This design was run with a modified .lib file in place of the original IHP SG13G2 PDK's. Gate delays, capacitances and power were changed (see the excerpt below), so these are not the results of the original IHP SG13G2. The PDK's .lef, .gds and wire RC files are unchanged.

<file path="config.mk">
export PLATFORM = ihp-sg13g2
export DESIGN_NAME = seg7_scan_flat
export DESIGN_NICKNAME = d
export VERILOG_FILES = /design/src/rtl/seg7_pkg.sv /design/src/rtl/seg7_scan_if.sv /design/src/rtl/seg7_decode.sv /design/src/rtl/seg7_scan.sv /design/src/flat_wrapper.sv
export SDC_FILE = /design/constraint.sdc
export NUM_CORES = 1
export LEC_CHECK = 0
export BUFFER_PORTS_ARGS = -buffer_cell sg13g2_buf_2
export CAP_MARGIN = 0
export CORE_MARGIN = 35
export CORE_UTILIZATION = 55
export DETAILED_ROUTE_END_ITERATION = 12
export LIB_FILES = /design/modified/sg13g2_stdcell_typ_1p20V_25C.lib
export PLACE_DENSITY = 0.77
export SLEW_MARGIN = 20
export SYNTH_ARGS = -nofsm -noshare
export SYNTH_HDL_FRONTEND = slang
export SYNTH_HIERARCHICAL = 1
export SYNTH_SLANG_ARGS = --single-unit
</file>
<file path="constraint.sdc">
create_clock -name clk_50MHz -period 2.3 [get_ports clk_50MHz]
set_clock_uncertainty 0.15 [all_clocks]
set_input_delay 0.46 -clock clk_50MHz [delete_from_list [all_inputs] [get_ports clk_50MHz]]
set_output_delay 0.46 -clock clk_50MHz [all_outputs]
set_load 0.005 [all_outputs]
</file>
<file path="src/rtl/seg7_pkg.sv">
// seg7_pkg: shared segment constants and digit count for the seven-segment scanner
package seg7_pkg;
    localparam int DIGITS = 4;
    localparam int SEG_DP = 7;
    localparam logic [7:0] SEG_0     = 8'hC0;
    localparam logic [7:0] SEG_1     = 8'hF9;
    localparam logic [7:0] SEG_2     = 8'hA4;
    localparam logic [7:0] SEG_3     = 8'hB0;
    localparam logic [7:0] SEG_4     = 8'h99;
    localparam logic [7:0] SEG_5     = 8'h92;
    localparam logic [7:0] SEG_6     = 8'h82;
    localparam logic [7:0] SEG_7     = 8'hF8;
    localparam logic [7:0] SEG_8     = 8'h80;
    localparam logic [7:0] SEG_9     = 8'h90;
    localparam logic [7:0] SEG_DASH  = 8'hBF;
    localparam logic [7:0] SEG_BLANK = 8'hFF;
endpackage

</file>
<file path="src/rtl/seg7_scan_if.sv">
// seg7_scan_if: countdown word in, multiplexed digit/segment lines out
interface seg7_scan_if;
    import seg7_pkg::*;
    logic [4*DIGITS-1:0] bcd;
    logic [DIGITS-1:0]   dp_en;
    logic                lz_blank;
    logic [DIGITS-1:0]   sm_wei;
    logic [7:0]          sm_duan;
    logic                frame_done;
    modport master (output bcd, dp_en, lz_blank, input sm_wei, sm_duan, frame_done);
    modport slave  (input bcd, dp_en, lz_blank, output sm_wei, sm_duan, frame_done);
endinterface

</file>
<file path="src/rtl/seg7_decode.sv">
// seg7_decode: nibble to active-low segments, dash for A-F, all-off when blanked
module seg7_decode
    import seg7_pkg::*;
(
    input  logic [3:0] nib_i,
    input  logic       blank_i,
    output logic [7:0] seg_o
);
    // dp bit is always off here; the scanner overlays it
    always_comb begin
        seg_o = SEG_DASH;
        if (blank_i) seg_o = SEG_BLANK;
        else
            case (nib_i)
                4'd0:    seg_o = SEG_0;
                4'd1:    seg_o = SEG_1;
                4'd2:    seg_o = SEG_2;
                4'd3:    seg_o = SEG_3;
                4'd4:    seg_o = SEG_4;
                4'd5:    seg_o = SEG_5;
                4'd6:    seg_o = SEG_6;
                4'd7:    seg_o = SEG_7;
                4'd8:    seg_o = SEG_8;
                4'd9:    seg_o = SEG_9;
                default: seg_o = SEG_DASH;
            endcase
    end
endmodule

</file>
<file path="src/rtl/seg7_scan.sv">
// seg7_scan: 4-digit time-multiplexed seven-segment driver with per-frame input snapshot
module seg7_scan
    import seg7_pkg::*;
#(
    parameter int SCAN_DIV  = 50000,
    parameter int BLANK_CYC = 500
) (
    input  logic       clk_50MHz,
    input  logic       reset,
    seg7_scan_if.slave bus
);
    localparam logic [15:0] DIV_LAST  = 16'(SCAN_DIV - 1);
    localparam logic [15:0] BLANK_END = 16'(BLANK_CYC);

    logic [15:0]         div_q, div_d;
    logic [1:0]          dig_q, dig_d;
    logic [4*DIGITS-1:0] bcd_q;
    logic [DIGITS-1:0]   dp_q;
    logic                lz_q;
    logic [DIGITS-1:0]   wei_q, wei_d;
    logic [7:0]          duan_q, duan_d;
    logic                fd_q;
    logic                slot_end, wrap, blank, gap;
    logic [DIGITS-1:0]   zero_hi;
    logic [3:0]          nib;
    logic [7:0]          seg;

    seg7_decode u_dec (.nib_i(nib), .blank_i(blank), .seg_o(seg));

    // counter stepping, leading-zero chain and next output values
    always_comb begin
        slot_end   = div_q == DIV_LAST;
        wrap       = slot_end && dig_q == 2'd3;
        div_d      = slot_end ? 16'd0 : div_q + 16'd1;
        dig_d      = dig_q + {1'b0, slot_end};
        nib        = bcd_q[{dig_q, 2'b00} +: 4];
        zero_hi[3] = bcd_q[15:12] == 4'd0;
        zero_hi[2] = zero_hi[3] && bcd_q[11:8] == 4'd0;
        zero_hi[1] = zero_hi[2] && bcd_q[7:4] == 4'd0;
        zero_hi[0] = 1'b0;
        blank      = lz_q && zero_hi[dig_q];
        gap        = div_q < BLANK_END;
        wei_d      = gap ? 4'hF : ~(4'b0001 << dig_q);
        duan_d     = gap ? SEG_BLANK : {seg[SEG_DP] & ~dp_q[dig_q], seg[6:0]};
    end

    // counters, shadow snapshot (during reset and at frame wrap) and output registers
    always_ff @(posedge clk_50MHz) begin
        if (reset || wrap) begin
            bcd_q <= bus.bcd;
            dp_q  <= bus.dp_en;
            lz_q  <= bus.lz_blank;
        end
        if (reset) begin
            div_q  <= 16'd0;
            dig_q  <= 2'd0;
            wei_q  <= 4'hF;
            duan_q <= SEG_BLANK;
            fd_q   <= 1'b0;
        end else begin
            div_q  <= div_d;
            dig_q  <= dig_d;
            wei_q  <= wei_d;
            duan_q <= duan_d;
            fd_q   <= wrap;
        end
    end

    assign bus.sm_wei     = wei_q;
    assign bus.sm_duan    = duan_q;
    assign bus.frame_done = fd_q;
endmodule

</file>
<file path="src/flat_wrapper.sv">
// flat-port wrapper written by rule: the top's interface ports become plain ports
module seg7_scan_flat import seg7_pkg::*;
#(
    parameter int SCAN_DIV  = 50000,
    parameter int BLANK_CYC = 500
)
  (clk_50MHz, reset, bus_bcd, bus_dp_en, bus_lz_blank, bus_sm_wei, bus_sm_duan, bus_frame_done);
  seg7_scan_if bus_i ();
  input  logic clk_50MHz;
  input  logic reset;
  input wire logic [$bits(bus_i.bcd)-1:0] bus_bcd;
  input wire logic [$bits(bus_i.dp_en)-1:0] bus_dp_en;
  input wire logic [$bits(bus_i.lz_blank)-1:0] bus_lz_blank;
  output wire logic [$bits(bus_i.sm_wei)-1:0] bus_sm_wei;
  output wire logic [$bits(bus_i.sm_duan)-1:0] bus_sm_duan;
  output wire logic [$bits(bus_i.frame_done)-1:0] bus_frame_done;
  assign bus_i.bcd = bus_bcd;
  assign bus_i.dp_en = bus_dp_en;
  assign bus_i.lz_blank = bus_lz_blank;
  assign bus_sm_wei = bus_i.sm_wei;
  assign bus_sm_duan = bus_i.sm_duan;
  assign bus_frame_done = bus_i.frame_done;
  seg7_scan #(.SCAN_DIV(SCAN_DIV), .BLANK_CYC(BLANK_CYC)) u_core (.clk_50MHz(clk_50MHz), .reset(reset), .bus(bus_i));
endmodule
</file>
<file path="ihp-sg13g2_excerpts/config.mk">
# From ihp-sg13g2/config.mk (excerpt)
# A value set with ?= is a default, which the design's own settings replace.
export DONT_USE_CELLS += \
sg13g2_lgcp_1 \
sg13g2_sighold \
sg13g2_slgcp_1 \
sg13g2_dfrbp_2
export MIN_ROUTING_LAYER    ?= Metal2
export MAX_ROUTING_LAYER    ?= Metal5
</file>
<file path="ihp-sg13g2_excerpts/tech.lef">
# From ihp-sg13g2/lef/sg13g2_tech.lef (excerpt)
LAYER Metal1
  TYPE ROUTING ;
  DIRECTION HORIZONTAL ;
  PITCH 0.42 ;
  WIDTH 0.16 ;
END Metal1
LAYER Metal2
  TYPE ROUTING ;
  DIRECTION VERTICAL ;
  PITCH 0.48 ;
  WIDTH 0.20 ;
END Metal2
LAYER Metal3
  TYPE ROUTING ;
  DIRECTION HORIZONTAL ;
  PITCH 0.42 ;
  WIDTH 0.20 ;
END Metal3
LAYER Metal4
  TYPE ROUTING ;
  DIRECTION VERTICAL ;
  PITCH 0.48 ;
  WIDTH 0.20 ;
END Metal4
LAYER Metal5
  TYPE ROUTING ;
  DIRECTION HORIZONTAL ;
  PITCH 0.42 ;
  WIDTH 0.20 ;
END Metal5
# From ihp-sg13g2/lef/sg13g2_stdcell.lef (excerpt)
SITE CoreSite
  CLASS CORE ;
  SIZE 0.48 BY 3.78 ;
END CoreSite
</file>
<file path="ihp-sg13g2_excerpts/setRC.tcl">
# From ihp-sg13g2/setRC.tcl (excerpt)
# Resistance in kohm and capacitance in pF, per um of wire. Final timing uses extracted values instead.
set_layer_rc -layer Metal2 -resistance 2.53519E-03 -capacitance 1.69121E-04
set_layer_rc -layer Metal3 -resistance 1.54329E-03 -capacitance 1.82832E-04
set_layer_rc -layer Metal4 -resistance 6.31424E-04 -capacitance 1.66454E-04
set_layer_rc -layer Metal5 -resistance 6.84051E-04 -capacitance 8.57431E-05
set_wire_rc -signal -resistance 2.07259E-03 -capacitance 1.73072E-04
set_wire_rc -clock -resistance 2.48603E-03 -capacitance 1.44812E-04
</file>
<file path="ihp-sg13g2_excerpts/modified/cells.lib">
/* modified .lib (not the original values) */
/* Excerpt of the modified library that the flow read. Cells: for some kinds of gate, the type with
   the most instances after synthesis of run 1. Some cells of the worst setup path after synthesis
   of run 1 are included. Some of that path's arcs have their delay table, with only the index
   points near the path's slews and loads. The other tables are samples, cut to their first index
   points. Everything else is left out. */
/* /design/modified/sg13g2_stdcell_typ_1p20V_25C.lib (modified) */
library (sg13g2_stdcell_typ_1p20V_25C) {
  delay_model : table_lookup;
  capacitive_load_unit (1,pf);
  leakage_power_unit : "1pW";
  time_unit : "1ns";
  voltage_unit : "1V";
  input_threshold_pct_fall : 50;
  input_threshold_pct_rise : 50;
  nom_voltage : 1.2;
  output_threshold_pct_fall : 50;
  output_threshold_pct_rise : 50;
  slew_lower_threshold_pct_fall : 20;
  slew_lower_threshold_pct_rise : 20;
  slew_upper_threshold_pct_fall : 80;
  slew_upper_threshold_pct_rise : 80;
  power_lut_template (POWER_7x7ds1) {
    variable_1 : input_transition_time;
    variable_2 : total_output_net_capacitance;
  }
  lu_table_template (TIMING_DELAY_7x7ds1) {
    variable_1 : input_net_transition;
    variable_2 : total_output_net_capacitance;
  }
  power_lut_template (passive_POWER_7x1ds1) {
    variable_1 : input_transition_time;
  }
  cell (sg13g2_a22oi_1) {
    area : 10.8486;
    cell_leakage_power : 65.2665;
    pin (Y) {
      direction : "output";
      function : "!((A1*A2)+(B1*B2))";
      timing () {
        related_pin : "A1";
        timing_sense : negative_unate;
        timing_type : combinational;
        cell_rise (TIMING_DELAY_7x7ds1) {
          index_1 ("0.0186, 0.0966, 0.174");
          index_2 ("0.001, 0.0234");
          values ( \
            "0.0475863, 0.163284", \
            "0.0721846, 0.192593", \
            "0.0868124, 0.21699" \
          );
        }
      }
    }
    pin (A1) {
      direction : "input";
      capacitance : 0.00242082;
    }
    pin (A2) {
      direction : "input";
      capacitance : 0.00241464;
    }
    pin (B1) {
      direction : "input";
      capacitance : 0.00236954;
    }
    pin (B2) {
      direction : "input";
      capacitance : 0.002352;
    }
  }
  cell (sg13g2_and4_1) {
    area : 14.5152;
    cell_leakage_power : 68.359;
    pin (X) {
      direction : "output";
      function : "(A*B*C*D)";
      timing () {
        related_pin : "D";
        timing_sense : positive_unate;
        timing_type : combinational;
        cell_rise (TIMING_DELAY_7x7ds1) {
          index_1 ("0.0186, 0.0966, 0.174");
          index_2 ("0.001, 0.0234");
          values ( \
            "0.160619, 0.255892", \
            "0.192762, 0.288475", \
            "0.216369, 0.313285" \
          );
        }
      }
    }
    pin (A) {
      direction : "input";
      capacitance : 0.00215649;
    }
    pin (B) {
      direction : "input";
      capacitance : 0.00227117;
    }
    pin (C) {
      direction : "input";
      capacitance : 0.00226698;
    }
    pin (D) {
      direction : "input";
      capacitance : 0.00227423;
    }
  }
  cell (sg13g2_buf_1) {
    area : 7.2576;
    cell_leakage_power : 52.9522;
    pin (X) {
      direction : "output";
      function : "A";
    }
    pin (A) {
      direction : "input";
      capacitance : 0.00215022;
    }
  }
  cell (sg13g2_buf_8) {
    area : 23.5872;
    pin (X) {
      direction : "output";
      function : "A";
      timing () {
        related_pin : "A";
        timing_sense : positive_unate;
        timing_type : combinational;
        cell_fall (TIMING_DELAY_7x7ds1) {
          index_1 ("0.0186, 0.0966, 0.174");
          index_2 ("0.001, 0.1872");
          values ( \
            "0.0706057, 0.144014", \
            "0.112222, 0.186985", \
            "0.139929, 0.217116" \
          );
        }
      }
    }
    pin (A) {
      direction : "input";
      capacitance : 0.00813749;
    }
  }
  cell (sg13g2_dfrbpq_1) {
    area : 48.9888;
    cell_leakage_power : 214.417;
    pin (Q) {
      direction : "output";
      function : "IQ";
      timing () {
        related_pin : "CLK";
        timing_sense : non_unate;
        timing_type : rising_edge;
        cell_rise (TIMING_DELAY_7x7ds1) {
          index_1 ("0.0186, 0.0966");
          index_2 ("0.001, 0.0234");
          values ( \
            "0.228216, 0.323472", \
            "0.283069, 0.379165" \
          );
        }
      }
    }
    pin (CLK) {
      direction : "input";
      capacitance : 0.00232653;
      internal_power () {
        rise_power (passive_POWER_7x1ds1) {
          index_1 ("0.0186, 0.0966, 0.174");
          values ( \
            "0.0082851, 0.00799537, 0.00801517" \
          );
        }
      }
    }
    pin (D) {
      direction : "input";
      capacitance : 0.00119248;
    }
    pin (RESET_B) {
      direction : "input";
      capacitance : 0.00427279;
    }
    ff (IQ,IQN) {
      clear : "RESET_B'";
      clocked_on : "CLK";
      next_state : "D";
    }
  }
  cell (sg13g2_inv_1) {
    area : 5.4432;
    cell_leakage_power : 49.7725;
    pin (Y) {
      direction : "output";
      function : "!(A)";
      timing () {
        related_pin : "A";
        timing_sense : negative_unate;
        timing_type : combinational;
        cell_rise (TIMING_DELAY_7x7ds1) {
          index_1 ("0.0186, 0.0966");
          index_2 ("0.001, 0.0234");
          values ( \
            "0.0195365, 0.0806521", \
            "0.0378417, 0.12101" \
          );
        }
      }
    }
    pin (A) {
      direction : "input";
      capacitance : 0.00272408;
    }
  }
  cell (sg13g2_mux4_1) {
    area : 38.1024;
    cell_leakage_power : 213.889;
    pin (X) {
      direction : "output";
      function : "(A0*(!S0*!S1))+(A1*(S0*!S1))+(A2*(!S0*S1))+(A3*(S0*S1))";
      timing () {
        related_pin : "A0";
        timing_sense : positive_unate;
        timing_type : combinational;
        cell_rise (TIMING_DELAY_7x7ds1) {
          index_1 ("0.0186, 0.0966, 0.174");
          index_2 ("0.001, 0.0234");
          values ( \
            "0.127868, 0.201973", \
            "0.158515, 0.232745", \
            "0.184143, 0.259254" \
          );
        }
      }
    }
    pin (A0) {
      direction : "input";
      capacitance : 0.00317194;
    }
    pin (A1) {
      direction : "input";
      capacitance : 0.0031461;
    }
    pin (A2) {
      direction : "input";
      capacitance : 0.0031704;
    }
    pin (A3) {
      direction : "input";
      capacitance : 0.0032408;
    }
    pin (S0) {
      direction : "input";
      capacitance : 0.00940361;
    }
    pin (S1) {
      direction : "input";
      capacitance : 0.00572058;
    }
  }
  cell (sg13g2_nand3_1) {
    area : 9.072;
    cell_leakage_power : 40.9769;
    pin (Y) {
      direction : "output";
      function : "!(A*B*C)";
      internal_power () {
        related_pin : "C";
        rise_power (POWER_7x7ds1) {
          index_1 ("0.0186, 0.0966, 0.174");
          index_2 ("0.001, 0.0234, 0.039");
          values ( \
            "0.00244479, 0.00245718, 0.002416", \
            "0.00222409, 0.00234627, 0.00234024", \
            "0.00228634, 0.00228764, 0.00232068" \
          );
        }
      }
    }
    pin (A) {
      direction : "input";
      capacitance : 0.00316775;
    }
    pin (B) {
      direction : "input";
      capacitance : 0.00331044;
    }
    pin (C) {
      direction : "input";
      capacitance : 0.00327709;
    }
  }
  cell (sg13g2_nand4_1) {
    area : 10.8864;
    pin (Y) {
      direction : "output";
      function : "!(A*B*C*D)";
      timing () {
        related_pin : "C";
        timing_sense : negative_unate;
        timing_type : combinational;
        cell_fall (TIMING_DELAY_7x7ds1) {
          index_1 ("0.0186, 0.0966, 0.174");
          index_2 ("0.001, 0.0234, 0.039");
          values ( \
            "0.102155, 0.331677, 0.489711", \
            "0.135244, 0.370362, 0.528934", \
            "0.158364, 0.403989, 0.563457" \
          );
        }
      }
    }
    pin (A) {
      direction : "input";
      capacitance : 0.00315813;
    }
    pin (B) {
      direction : "input";
      capacitance : 0.00331137;
    }
    pin (C) {
      direction : "input";
      capacitance : 0.00333198;
    }
    pin (D) {
      direction : "input";
      capacitance : 0.00329927;
    }
  }
  cell (sg13g2_nor2b_1) {
    area : 9.072;
    cell_leakage_power : 93.7858;
    pin (Y) {
      direction : "output";
      function : "!(A+!B_N)";
      timing () {
        related_pin : "A";
        timing_sense : negative_unate;
        timing_type : combinational;
        cell_rise (TIMING_DELAY_7x7ds1) {
          index_1 ("0.0186, 0.0966");
          index_2 ("0.001, 0.0234, 0.039");
          values ( \
            "0.0271979, 0.129428, 0.198857", \
            "0.0448557, 0.156587, 0.226105" \
          );
        }
      }
    }
    pin (A) {
      direction : "input";
      capacitance : 0.00277731;
    }
    pin (B_N) {
      direction : "input";
      capacitance : 0.00215263;
    }
  }
  cell (sg13g2_o21ai_1) {
    area : 9.072;
    cell_leakage_power : 55.7216;
    pin (Y) {
      direction : "output";
      function : "!((A1+A2)*B1)";
      timing () {
        related_pin : "A2";
        timing_sense : negative_unate;
        timing_type : combinational;
        cell_rise (TIMING_DELAY_7x7ds1) {
          index_1 ("0.0186, 0.0966");
          index_2 ("0.001, 0.0234");
          values ( \
            "0.0596535, 0.220691", \
            "0.0896553, 0.257032" \
          );
        }
      }
      internal_power () {
        related_pin : "B1";
        rise_power (POWER_7x7ds1) {
          index_1 ("0.0186, 0.0966, 0.174");
          index_2 ("0.001, 0.0234, 0.039");
          values ( \
            "0.00107021, 0.00139475, 0.00138993", \
            "0.000973288, 0.00124559, 0.00127022", \
            "0.00106699, 0.00115418, 0.00124035" \
          );
        }
      }
    }
    pin (A1) {
      direction : "input";
      capacitance : 0.00340527;
    }
    pin (A2) {
      direction : "input";
      capacitance : 0.00337401;
    }
    pin (B1) {
      direction : "input";
      capacitance : 0.00324173;
    }
  }
  cell (sg13g2_or2_1) {
    area : 9.072;
    cell_leakage_power : 96.5118;
    pin (X) {
      direction : "output";
      function : "(A+B)";
      timing () {
        related_pin : "A";
        timing_sense : positive_unate;
        timing_type : combinational;
        cell_rise (TIMING_DELAY_7x7ds1) {
          index_1 ("0.0186, 0.0966");
          index_2 ("0.001, 0.0234");
          values ( \
            "0.0614397, 0.133352", \
            "0.101948, 0.174431" \
          );
        }
      }
    }
    pin (A) {
      direction : "input";
      capacitance : 0.00219719;
    }
    pin (B) {
      direction : "input";
      capacitance : 0.00204444;
    }
  }
  cell (sg13g2_tiehi) {
    area : 7.2576;
    cell_leakage_power : 54.0015;
    pin (L_HI) {
      direction : "output";
      function : "1";
    }
  }
  cell (sg13g2_xor2_1) {
    area : 14.5152;
    cell_leakage_power : 94.2567;
    pin (X) {
      direction : "output";
      function : "(A^B)";
      timing () {
        related_pin : "A";
        timing_sense : non_unate;
        timing_type : combinational;
        cell_rise (TIMING_DELAY_7x7ds1) {
          index_1 ("0.0186, 0.0966, 0.174");
          index_2 ("0.001, 0.0234");
          values ( \
            "0.046981, 0.152534", \
            "0.0698717, 0.179014", \
            "0.08388, 0.201304" \
          );
        }
      }
    }
    pin (A) {
      direction : "input";
      capacitance : 0.0042515;
    }
    pin (B) {
      direction : "input";
      capacitance : 0.00380035;
    }
  }
}
</file>
(results with the modified .lib)
# Yosys cells after proc, flatten, opt, wreduce, memory -nomap -nowiden
# Memories as Yosys holds them, arrays and structs flattened.
# Index checks and enable logic that the tools add are counted.
[classes]
n_addsub = 2
magnitude_cmp = 2
n_eq_ne = 2
shift = 2
muxes = 5
bitwise_logic = 3
n_reduce_logical = 11
[ops]
columns = ["operator", "count"]
rows = [
  ["$add A16 B1 Y16 const B", 1],
  ["$eq A16 B16 Y1 const B", 1],
  ["$lt A16 B9 Y1 const B", 1],
  ["$shiftx A16 B5 Y4", 1],
  ["$logic_not A4 Y1", 3],
  ["$mux W8", 1],
  ["$bmux W1 S2", 2],
  ["$logic_and A1 B1 Y1", 4],
  ["$not A4 Y4", 1],
  ["$reduce_or A2 Y1", 2],
  ["$shl A1 B2 Y4 const A", 1],
  ["$lt A2 B3 Y1 const B", 1],
  ["$reduce_or A3 Y1", 1],
  ["$add A2 B1 Y2", 1],
  ["$eq A2 B2 Y1 const B", 1],
  ["$mux W1", 2],
  ["$and A1 B1 Y1", 1],
  ["$logic_or A1 B1 Y1", 1],
  ["$not A1 Y1", 1],
]
[totals]
ff_bits = 52
mem_bits_ro = 112
inputBits = 23
output_inout_bits = 13
word_cells = 37
mem_count = 1
[mem_list]
columns = ["name", "depth", "width", "read_ports", "rd_clocked_by_memory_dff", "wr", "line_no", "text"]
rows = [
  ["(no name shown)", 16, 7, 1, 0, 0, "seg7_decode.sv:14", "case (nib_i)"],
]

# Depth between registers and ports, before layout
# Gate-level depths: netlist of run 1.
[logic_depth]
word_depth = 8
depth_mapped = 8
depth_no_buf = 8

# Cells and area by module
# Netlist of run 1, hierarchy kept.
[by_module_without_submodules]
columns = ["mod", "n_inst", "cells_per_inst", "area_per_inst_um2", "seq_area_each_um2"]
rows = [
  ["seg7_scan", 1, 290, 5043.2, 2547.4],
  ["seg7_decode", 1, 34, 333.8, 0.0],
]

# Worst setup path after synthesis of run 1
# No wires, ideal clock.
[synth_timing]
path_kind = "register to register"
from = "register u_core.div_q[1]"
to = "register u_core.bcd_q[0]"
setup_time_ns = 0.192
arrival_ns = 1.154
t_required_ns = 1.958
slack_ns = 0.804
path_stages_with_launch = 8
path_buffers = 3
period_less_slack_ns = 1.496
path_cell_list = "dfrbpq_1 -> and4_1 -> buf_8 -> nand4_1 -> buf_4 -> buf_8 -> o21ai_1 -> nand3_1"
[synth_between]
elab_chain_len = 3
[synth_rtl]
columns = ["item", "line_no", "text"]
rows = [
  ["start: declaration", "seg7_scan.sv:15", "logic [15:0] div_q, div_d;"],
  ["start signal: assignment", "seg7_scan.sv:61", "div_q <= div_d;"],
  ["$eq A16 B16 Y1", "seg7_scan.sv:32", "slot_end = div_q == DIV_LAST;"],
  ["$logic_and A1 B1 Y1", "seg7_scan.sv:33", "wrap = slot_end && dig_q == 2'd3;"],
  ["$logic_or A1 B1 Y1", "seg7_scan.sv:49", "if (reset || wrap) begin"],
  ["end signal: assignment", "seg7_scan.sv:50", "bcd_q <= bus.bcd;"],
  ["end: declaration", "seg7_scan.sv:17", "logic [4*DIGITS-1:0] bcd_q;"],
]
# Every way passes these cells.
# A chain may end at the register's enable or synchronous reset.

# Worst setup path after layout of run 1
[layout_timing]
from = "register u_core.div_q[1]"
to = "register u_core.bcd_q[6]"
# The elaborated chain is that of the path after synthesis.

# Cells and area after synthesis of run 1, for the excerpt's cell types
[synth_cells_by_type]
columns = ["cell_type", "count", "total_area_um2"]
rows = [
  ["dfrbpq_1", 52, 2547.4],
  ["o21ai_1", 33, 299.4],
  ["nand3_1", 31, 281.2],
  ["nand4_1", 27, 293.9],
  ["a22oi_1", 23, 249.5],
  ["nor2b_1", 23, 208.7],
  ["buf_1", 13, 94.3],
  ["xor2_1", 8, 116.1],
  ["inv_1", 8, 43.5],
  ["mux4_1", 5, 190.5],
  ["buf_8", 5, 117.9],
  ["and4_1", 5, 72.6],
  ["or2_1", 4, 36.3],
  ["tiehi", 2, 14.5],
  ["other types (14)", 85, 811.0],
  ["all cells", 324, 5377.0],
]

# Worst setup path after synthesis of run 1, arc by arc
# No wires, ideal clock.
[synth_launch]
path_kind = "register to register"
launch_clock_arrival_ns = 0.0000
[synth_arcs]
columns = ["cell_type", "arc", "edges", "in_slew_ns", "load_cap_pF", "cell_delay_ns", "out_arrival_ns"]
rows = [
  ["dfrbpq_1", "CLK->Q", "rise->rise", 0.0000, 0.0129, 0.2657, 0.2657],
  ["and4_1", "D->X", "rise->rise", 0.0918, 0.0106, 0.2317, 0.4974],
  ["buf_8", "A->X", "rise->rise", 0.0788, 0.0342, 0.1100, 0.6074],
  ["nand4_1", "C->Y", "rise->fall", 0.0369, 0.0034, 0.1343, 0.7418],
  ["buf_4", "A->X", "fall->fall", 0.1112, 0.0282, 0.1387, 0.8804],
  ["buf_8", "A->X", "fall->fall", 0.0437, 0.0318, 0.0962, 0.9767],
  ["o21ai_1", "A2->Y", "fall->rise", 0.0316, 0.0034, 0.0822, 1.0589],
  ["nand3_1", "B->Y", "rise->fall", 0.0759, 0.0012, 0.0950, 1.1539],
]
[synth_capture]
arrival_ns = 1.1539
t_required_ns = 1.9578
slack_ns = 0.8039

(results with the modified .lib)
==> results.md, run 1 <==
* Metal4 routed WL at 373 µm
* Hold Crit Class: in -> reg
* Fin crit period at 1990 ps
* Net Sw Frac at 18.7%
* Die area at 0.0285 mm²
* CP Capture Type: flip-flop
* Status: completed
* Post-Syn Area at 0.00538 mm²
* Share of layout cells above drive strength 1 at 12.2%
* Max-cap violations at 0
* Total Nets Final at 447
* CP arrival at 1930 ps
* Worst slew pin tran at 501 ps
* FMAX at 502 MHz
* Syn-to-layout area delta at 14.3%
* Worst skew pair latency at 270 ps
* GRT Util Overall at 4.75%
* Pins Over Slew Limit at 0
* Unrepaired setup endpoints after global routing: false
* Post CTS Setup Buffer Count at 0
* Total core area at 0.00930 mm²
* Clk buf depth at 2
* Clk network pwr share at 25.7%
* Root buf cell: buf_4
* Largest net degree at the start of global routing at 9
* Syn_area_per_cell at 16.6 µm²
* Initial DRC count at 206
* Metal2 wire length at 5.10 mm
* Vias in the first global route at 2561
* Final ANT Viol Nets at 0
* Final GP Congestion at 0.492
* Drt total wl at 10.1 mm
* Hpwl dp at 7.92 mm
* Setup TNS at 0 ps
* Reg clk slew, reported paths at 50 ps
* Vias post-DR at 2577
* Row Count at 25
* Crit path max fanout at 7
* Average vias per placed instance at 6.05
* Pins over their fanout limit at 0
* Max-Slew Margin vs Limit at 80.0%
* Required time of the critical path at 2240 ps
* Initial Util at 57.8%
* Pleak at 177 nW
* WL/cell at 23.8 µm
* Sequential-to-total area share from yosys stat at 47.4%
* PortBufs at 35
* TritonCTS clock tree: built
* FF+latch area at 0.00255 mm²
* Grt total ovfl at 0
* DRT Pass-1 Iters at 4
* Multi-input logic area at 0.00241 mm²
* H-tree depth at 3
* Flop2flop setup slack at 310 ps
* CP Class: reg -> reg
* Yosys top cell area share at 47.4%
* Post-synthesis register bit count at 52
* Warnings, synthesis at 5
* WL Metal3 at 4.65 mm
* Initial antenna violation count at 0
* Sw Pwr at 0.276 mW
* CP Launch Type: flip-flop
* Combinational fraction of design power at 10.6%
* # IOs at 36
* Final Cycle Share at 86.6%
* Worst VDD drop at 2.77 mV
* Synth cell types at 28
* CTS Sinks at 52
* Die Ht at 169 µm
* Seq pwr share at 63.7%
* Top post-synthesis cells by area: dfrbpq_1, o21ai_1, nand4_1
* Commonest non-fill, non-tap cells in the layout: tiehi, dfrbpq_1, buf_2, o21ai_1, buf_1
* DP Worst Slack at 358 ps
* Most common cell after layout, fill and taps aside: tiehi
* Ant. Diodes at 0
* Pint at 1.20 mW
* Tapcell count at 0
* Largest area contributor in the netlist: dfrbpq_1
* Final Hold Violating Endpoints at 0
* Fin worst setup slack at 307 ps
* Clock buffer count from CTS at 9
* CTS Hold Buffers Added at 0
* Die span in x at 169 µm
* Cell count after synthesis at 324
* Post-cts resize count at 0
* Final setup fails at 0
* First-pass GRT wire length at 15.9 mm
* Fillers at 474
* P per Cell Area at 241 mW/mm²
* DR DRC count at 0
## critical path: stages, from the launching register on
cell and delay, ps:
dfrbpq_1 330, and4_1 320, and4_1 340, buf_1 190
buf_1 210, nand4_1 200, nand3_1 80
## power groups by stage
| stage | registers [mW] | logic, mW | clock network [mW] |
|---|---|---|---|
| after CTS | 0.941 | 0.155 | 0.390 |
| after global placement | 0.952 | 0.147 | 0 |
| after detailed placement | 0.953 | 0.153 | 0 |
| final | 0.941 | 0.157 | 0.380 |
| after global routing | 0.943 | 0.176 | 0.421 |
| after floorplan | 0.943 | 0.125 | 0 |
## metal layers
| metal | track usage [%] | share of wire, % |
|---|---|---|
| Metal2 | 11.4 | 50 |
| Metal3 | 7.91 | 46 |
| Metal4 | 0.0154 | 3.7 |
| Metal5 | 0 | 0 |
## final timing paths
kind / cells after the start / to / from
worst max-delay path: 6 / u_core/bcd_q[6] / u_core/div_q[1]
worst max register to register: 6 / u_core/bcd_q[6] / u_core/div_q[1]
worst min register to register: 2 / u_core/div_q[13] / u_core/div_q[13]
worst min-delay path: 2 / u_core/div_q[2] / reset
## synth_stat cells
cell type   n
buf_4       3
nor2b_1    23
nand2b_1    9
mux2_1      1
buf_8       5
or2_1       4
a21o_1      5
nand3_1    31
nor4_1      5
a221oi_1    1
inv_1       8
buf_1      13
or3_1       3
mux4_1      5
dfrbpq_1   52
o21ai_1    33
and4_1      5
a22oi_1    23
tiehi       2
nand2_1     8
xnor2_1     4
and2_1      3
xor2_1      8
nor3_1      2
nand4_1    27
nor2_1     20
a21oi_1     9
buf_2      12
## layout make-up
cell class              instances  share of cell area [%]
flip-flops and latches         52                    41.4
multi-input cells             229                    39.2
repair buffers                 71                    9.71
tie cells                      53                    6.26
clock buffers                  13                    2.72
inverters                       8                   0.708
## per-stage QoR
step	utilization, %	total power [mW]	cells	hold WS [ps]	area (µm²)
5_1_grt	66.1	1.54	426	169	6150
4_1_cts	66.1	1.49	426	179	6150
3_3_place_gp	64.3	1.10	413	243	5980
6_report	66.1	1.48	426	187	6150
3_5_place_dp	64.3	1.11	413	262	5980
2_1_floorplan	-	1.07	375	224	5750
## sequential cells by signal, summed over array words and instances (netlist names)
| register | count |
|---|---|
| u_core/dig_q | 2 |
| u_core/bcd_q | 16 |
| u_core/bus.frame_done | 1 |
| u_core/bus.sm_wei | 4 |
| u_core/bus.sm_duan | 8 |
| u_core/div_q | 16 |
| u_core/lz_q | 1 |
| u_core/dp_q | 4 |
## cells by family (layout without fill, tap and decap cells)
kind of cell    Yosys count  in the layout  synth area share [%]
xor+xnor                 12             12                  3.24
simple gates            140            140                  24.5
compound gates           71             71                  13.2
buf+inv                  41             92                  7.59
other cells               2             53                 0.270
mux                       6              6                  3.88
flops                    52             52                  47.4
(Power assumes the default switching activity.)
==> run 2: changes to the inputs <==
Settings changed: ABC_AREA set to 1, PLACE_DENSITY 0.77 to 0.78.
(results with the modified .lib)
==> run 2 against run 1 <==
Compared with the run above: global-route usage decreased by 0.76 points; design area shrank 8.2%; via count shrank 23%; routed wire length is 25% lower; clock power barely moved; largest power group unchanged.
==> results.md, run 2 <==
* Hold Crit Class: in -> reg
* Vias in the first global route at 2054 (-20%)
* Most common cell after layout, fill and taps aside: inv_1
* Pleak at 159 nW (-10%)
* Final Hold Violating Endpoints at 0 (unchanged)
* Metal2 wire length at 4.10 mm (-20%)
* Metal4 routed WL at 65 µm (-83%)
* Non-filler instance count after layout at 406 (-4.7%)
* Syn_area_per_cell at 15.9 µm² (-4.1%)
* Fin crit period at 1730 ps (-262 ps)
* Sequential-to-total area share from yosys stat at 52.5% (+5.1 points)
* Final GP Congestion at 0.498 (+1.2%)
* DR DRC count at 0 (unchanged)
* Flop2flop setup slack at 570 ps (+260 ps)
* Die span in x at 164 µm (-2.9%)
* CP Launch Type: flip-flop
* Final ANT Viol Nets at 0 (unchanged)
* CTS Sinks at 52 (unchanged)
* Worst VDD drop at 1.85 mV (-33%)
* CP Capture Type: flip-flop
* Hold EP: u_core/bcd_q[12]
* Synth cell types at 26 (-7.1%)
* Initial DRC count at 119 (-42%)
* Largest net degree at the start of global routing at 9 (unchanged)
* Clock buffer count from CTS at 9 (unchanged)
* Top post-synthesis cells by area: dfrbpq_1, nor2_1, a21oi_2
* Total core area at 0.00849 mm² (-8.7%)
* FF-to-FF Start: u_core/div_q[8]
* CP Class: reg -> reg
* Post-Syn Area at 0.00486 mm² (-9.7%)
* Post-synthesis register bit count at 52 (unchanged)
* Max-cap violations at 0 (unchanged)
* Fillers at 461 (-2.7%)
* Hold Startpoint: bus_bcd[12]
* Post CTS Setup Buffer Count at 0 (unchanged)
* Status: completed
* Die area at 0.0269 mm² (-5.8%)
* Worst Hold Path Cells at 3 (+1)
* Warnings, synthesis at 5 (unchanged)
* Tapcell count at 0 (unchanged)
* Syn-to-layout area delta at 16.2%
* Hold WS at 212 ps (+25.5 ps)
* Post-cts resize count at 0 (unchanged)
* Cell count after synthesis at 305 (-5.9%)
* Row Count at 24 (-4.0%)
* Drt total wl at 7.63 mm (-25%)
* Pins over their fanout limit at 0 (unchanged)
* Commonest non-fill, non-tap cells in the layout: inv_1, nor2_1, tiehi, dfrbpq_1, buf_2
* FF+latch area at 0.00255 mm² (unchanged)
* H-tree depth at 3 (unchanged)
* Largest area contributor in the netlist: dfrbpq_1
* Multi-input logic area at 0.00172 mm² (-28%)
* CP arrival at 1670 ps (-260 ps)
* Final setup fails at 0 (unchanged)
* R2R depth at 9 (+3)
* PortBufs at 35 (unchanged)
* Commonest cells in the netlist: inv_1, nor2_1, dfrbpq_1
* Vias post-DR at 1977 (-23%)
* Grt total ovfl at 0 (unchanged)
* Root buf cell: buf_4
* TritonCTS clock tree: built
* Clk buf depth at 2 (unchanged)
* CTS Hold Buffers Added at 0 (unchanged)
* GRT Util Overall at 4.00% (-0.76 points)
* Slowest cell on the critical path: dfrbpq_1
* Top FF cell, synth: dfrbpq_1
* Ant. Diodes at 0 (unchanged)
* Crit path max fanout at 8 (+1)
* Finished Core Util at 66.5% (+0.35 points)
* CP peak stage delay at 310 ps (-30 ps)
* Hpwl dp at 6.28 mm (-21%)
* Die Ht at 164 µm (-2.9%)
* Max-Slew Margin vs Limit at 87.6% (+7.5 points)
* Worst slew pin tran at 312 ps (-188 ps)
* WL Metal3 at 3.46 mm (-26%)
* Initial Util at 57.2% (-0.65 points)
* Yosys top cell area share at 52.5% (+5.1 points)
* Count leader, synth: inv_1
* Overall Power at 1.42 mW (-4.3%)
* Average vias per placed instance at 4.87 (-20%)
* Unrepaired setup endpoints after global routing: false
* First-pass GRT wire length at 12.1 mm (-24%)
* Required time of the critical path at 2240 ps (about the same)
* Reg clk slew, reported paths at 50 ps (about the same)
* Total Nets Final at 427 (-4.5%)
* Setup TNS at 0 ps (unchanged)
* Worst skew pair latency at 260 ps (about the same)
* Pins Over Slew Limit at 0 (unchanged)
* DRT Pass-1 Iters at 4 (unchanged)
* Placed insts at 393 (-4.8%)
* Share of layout cells above drive strength 1 at 29.3% (+17 points)
* Reg-to-Reg End: u_core/bcd_q[8]
* Final Cycle Share at 75.3% (-11 points)
* FMAX at 578 MHz (+15%)
* Critical path, cell by cell: nand2_2 > or3_1 > nor3_1 > nand2_2 > nor2_2 > nor2_2 > buf_1 > buf_1 > a21oi_2
* P per Cell Area at 251 mW/mm² (+4.3%)
* Initial antenna violation count at 0 (unchanged)
* # IOs at 36 (unchanged)
* WL/cell at 18.8 µm (-21%)
==> run 2: worst max path at each step <==
| stage | start | to | depth (start not counted) |
|---|---|---|---|
| final | u_core/div_q[8] | u_core/bcd_q[8] | 9 |
| after global routing | u_core/div_q[8] | u_core/bcd_q[8] | 9 |
| after CTS | u_core/div_q[8] | u_core/bcd_q[8] | 9 |
| after detailed placement | u_core/div_q[8] | u_core/bcd_q[8] | 10 |
| after global placement | u_core/div_q[8] | u_core/bcd_q[11] | 10 |
| after floorplan | u_core/dig_q[0] | u_core/bus.sm_duan[3] | 13 |
==> run 2: per-stage QoR <==
step           cell area (µm²)  setup WS, ps
6_report                  5640           569
3_3_place_gp              5480           639
4_1_cts                   5640           580
2_1_floorplan             5230           958
5_1_grt                   5640           461
3_5_place_dp              5480           602
==> run 2: critical path, delay by kind of cell, from the launching register on <==
kind / cells / cell delay, ps
AOI/OAI and AO/OA: 1 / 80
buffers and inverters: 2 / 410
and+or+nand+nor: 6 / 610
DFF: 1 / 310
==> run 2: report_power, final <==
part           switching [mW]  internal [mW]
clock network           0.174          0.205
registers              0.0127          0.908
logic                  0.0690         0.0464
==> run 2: cells by family after synthesis <==
logic type	share of synthesized area (%)
xor gates and xnor gates	0.598
buffers and inverters	11.7
DFF	52.5
and+or+nand+nor	23.4
AOI/OAI and AO/OA	11.5
other	0.299
==> run 2: cell type report <==
class / instances / area share (%)
Inverter: 75 / 7.75
Clock buffer: 13 / 2.96
Timing Repair Buffer: 44 / 6.78
Sequential cell: 52 / 45.1
Multi-Input combinational cell: 169 / 30.5
Tie cell: 53 / 6.82
==> run 2: routing by layer <==
metal	track usage [%]	share of wire, %
Metal2	9.77	54
Metal3	6.55	45
Metal4	0	0.85
Metal5	0	0
==> run 3: changes to the inputs <==
Clock period 2.3 ns to 1.6 ns, I/O delays scaled along.
(results with the modified .lib)
==> run 3 against run 2 <==
Compared with the run above: register-to-register slack worse by 480 ps; highest routed layer unchanged; critical path depth unchanged; design area up 1.7%; clock power up 42%; maximum frequency up 15%; first-iteration DRC count down 33%; largest power group unchanged; clock-buffer cell count unchanged; flip-flop and latch count unchanged; die area unchanged.
==> results.md, run 3 (synthesis results as in run 2) <==
* Status: completed
* Clock buffer count from CTS at 9 (unchanged)
* Largest net degree at the start of global routing at 9 (unchanged)
* Max-Slew Margin vs Limit at 90.6% (+3.1 points)
* Max-cap violations at 0 (unchanged)
* Slowest cell on the critical path: dfrbpq_1
* Initial DRC count at 80 (-33%)
* Finished Core Util at 67.6% (+1.1 points)
* Pins over their fanout limit at 0 (unchanged)
* Required time of the critical path at 1540 ps (-700 ps)
* FMAX at 663 MHz (+15%)
* WL Metal3 at 3.49 mm (+0.90%)
* Ant. Diodes at 0 (unchanged)
* Die area at 0.0269 mm² (unchanged)
* Initial antenna violation count at 0 (unchanged)
* Hpwl dp at 6.25 mm (-0.51%)
* Crit path max fanout at 8 (unchanged)
* TritonCTS clock tree: built
* Commonest non-fill, non-tap cells in the layout: inv_1, nor2_1, tiehi, dfrbpq_1, buf_2
* CP Class: reg -> reg
* Flop2flop setup slack at 90 ps (-480 ps)
* Tapcell count at 0 (unchanged)
* Seq pwr share at 64.9% (-0.2 points)
* Clk network pwr share at 26.5% (-0.3 points)
* Most common cell after layout, fill and taps aside: inv_1
* Final ANT Viol Nets at 0 (unchanged)
* Pleak at 155 nW (-2.6%)
* Metal4 routed WL at 46 µm (-29%)
* Critical path, cell by cell: nand2_2 > or3_1 > nor3_1 > nand2_2 > nor2_2 > nor2_2 > buf_1 > nor2_2 > a21oi_2
* Combinational fraction of design power at 8.6% (+0.4 points)
* Hold Crit Class: in -> reg
* DRT Pass-1 Iters at 4 (unchanged)
* DR DRC count at 0 (unchanged)
* CP arrival at 1440 ps (-230 ps)
* Root buf cell: buf_4
* CTS Sinks at 52 (unchanged)
* Pins Over Slew Limit at 0 (unchanged)
* Metal2 wire length at 4.00 mm (-2.5%)
* Grt total ovfl at 0 (unchanged)
* Vias post-DR at 1976 (-0.051%)
* Hold Startpoint: bus_dp_en[1]
* Syn-to-layout area delta at 18.2%
* Fillers at 450 (-2.4%)
* Pint at 1.68 mW (+45%)
* Worst skew pair latency at 260 ps (about the same)
* CP peak stage delay at 310 ps (about the same)
* Initial Util at 57.2% (unchanged)
* Reg-to-Reg End: u_core/bcd_q[5]
* Clk buf depth at 2 (unchanged)
* P per Cell Area at 356 mW/mm² (+42%)
* FF-to-FF Start: u_core/div_q[6]
* Worst Hold Path Cells at 3 (unchanged)
* CP Capture Type: flip-flop
* Vias in the first global route at 1995 (-2.9%)
* Sw Pwr at 0.363 mW (+42%)
* CP Launch Type: flip-flop
* Row Count at 24 (unchanged)
* DR top layer: Metal4
* # IOs at 36 (unchanged)
* Share of layout cells above drive strength 1 at 31.0% (+1.7 points)
* Reg clk slew, reported paths at 50 ps (about the same)
* Final setup fails at 0 (unchanged)
* Total Nets Final at 434 (+1.6%)
* Worst VDD drop at 2.41 mV (+30%)
* WL/cell at 18.2 µm (-2.9%)
* H-tree depth at 3 (unchanged)
* Die Ht at 164 µm (unchanged)
* R2R depth at 9 (unchanged)
* Overall Power at 2.04 mW (+44%)
* Worst slew pin tran at 236 ps (-76.5 ps)
* CTS Hold Buffers Added at 0 (unchanged)
* Setup TNS at 0 ps (unchanged)
* GRT Util Overall at 3.89% (-0.10 points)
* Die span in x at 164 µm (unchanged)
* Net Sw Frac at 17.8% (-0.25 points)
* CP dominant cell by count: nor2_2
* First-pass GRT wire length at 11.8 mm (-2.3%)
* Final GP Congestion at 0.500 (+0.34%)
* Drt total wl at 7.54 mm (-1.2%)
* PortBufs at 35 (unchanged)
* Total core area at 0.00849 mm² (unchanged)
* Final Cycle Share at 94.2% (+19 points)
* Hold EP: u_core/dp_q[1]
* Average vias per placed instance at 4.78 (-1.7%)
* Fin crit period at 1510 ps (-224 ps)
* Final Hold Violating Endpoints at 0 (unchanged)
==> run 3: metal layers <==
metal / vias up / global-route usage (%)
Metal1: 1150 / -
Metal2: 812 / 9.32
Metal3: 14 / 6.54
Metal4: 0 / 0
Metal5: - / 0
==> run 3: cell type report <==
| type | count | area (µm²) | share of cell area, % |
|---|---|---|---|
| flip-flops and latches | 52 | 2550 | 44.5 |
| tie cells | 53 | 385 | 6.70 |
| clock buffers | 13 | 167 | 2.91 |
| repair buffers | 51 | 466 | 8.13 |
| inverters | 75 | 439 | 7.65 |
| multi-input cells | 169 | 1730 | 30.1 |
==> run 3: worst max path at each step <==
stage	slack, ps	end	start	depth (start not counted)
final	90	u_core/bcd_q[5]	u_core/div_q[6]	9
after global routing	-0.06	u_core/bcd_q[1]	u_core/div_q[11]	9
after CTS	30	u_core/bus.sm_duan[3]	u_core/dig_q[0]	13
after detailed placement	40	u_core/bus.sm_duan[3]	u_core/dig_q[0]	13
after global placement	60	u_core/bus.sm_duan[3]	u_core/dig_q[0]	13
after floorplan	260	u_core/bus.sm_duan[3]	u_core/dig_q[0]	13
==> run 3: stage by stage <==
stage | hold WS [ps] | area [µm²] | instances | setup slack, ps
detailed placement | 221 | 5510 | 395 | 43.8
global route | 49.5 | 5740 | 413 | -0.0641
floorplan | 198 | 5230 | 356 | 258
finish | 79.5 | 5740 | 413 | 92.6
CTS | 69.8 | 5680 | 408 | 25.2
global placement | 216 | 5510 | 395 | 56.1
==> run 3: power groups by stage <==
| stage | Combinational [mW] | Sequential, mW | Clock [mW] |
|---|---|---|---|
| finish | 0.176 | 1.32 | 0.540 |
| global route | 0.196 | 1.33 | 0.608 |
| CTS | 0.169 | 1.32 | 0.555 |
| detailed placement | 0.168 | 1.34 | 0 |
| global placement | 0.164 | 1.34 | 0 |
| floorplan | 0.132 | 1.33 | 0 |
==> run 3: repair_timing <==
item	CTS	global route
setup endpoints to repair	0	21
resized for setup	0	5
setup buffers	0	5
==> run 3: worst max-delay path, delay by kind of cell, from the launching register on <==
family | cells | cell delay, ps
simple gates | 7 | 660
flops | 1 | 310
buf+inv | 1 | 200
compound gates | 1 | 30
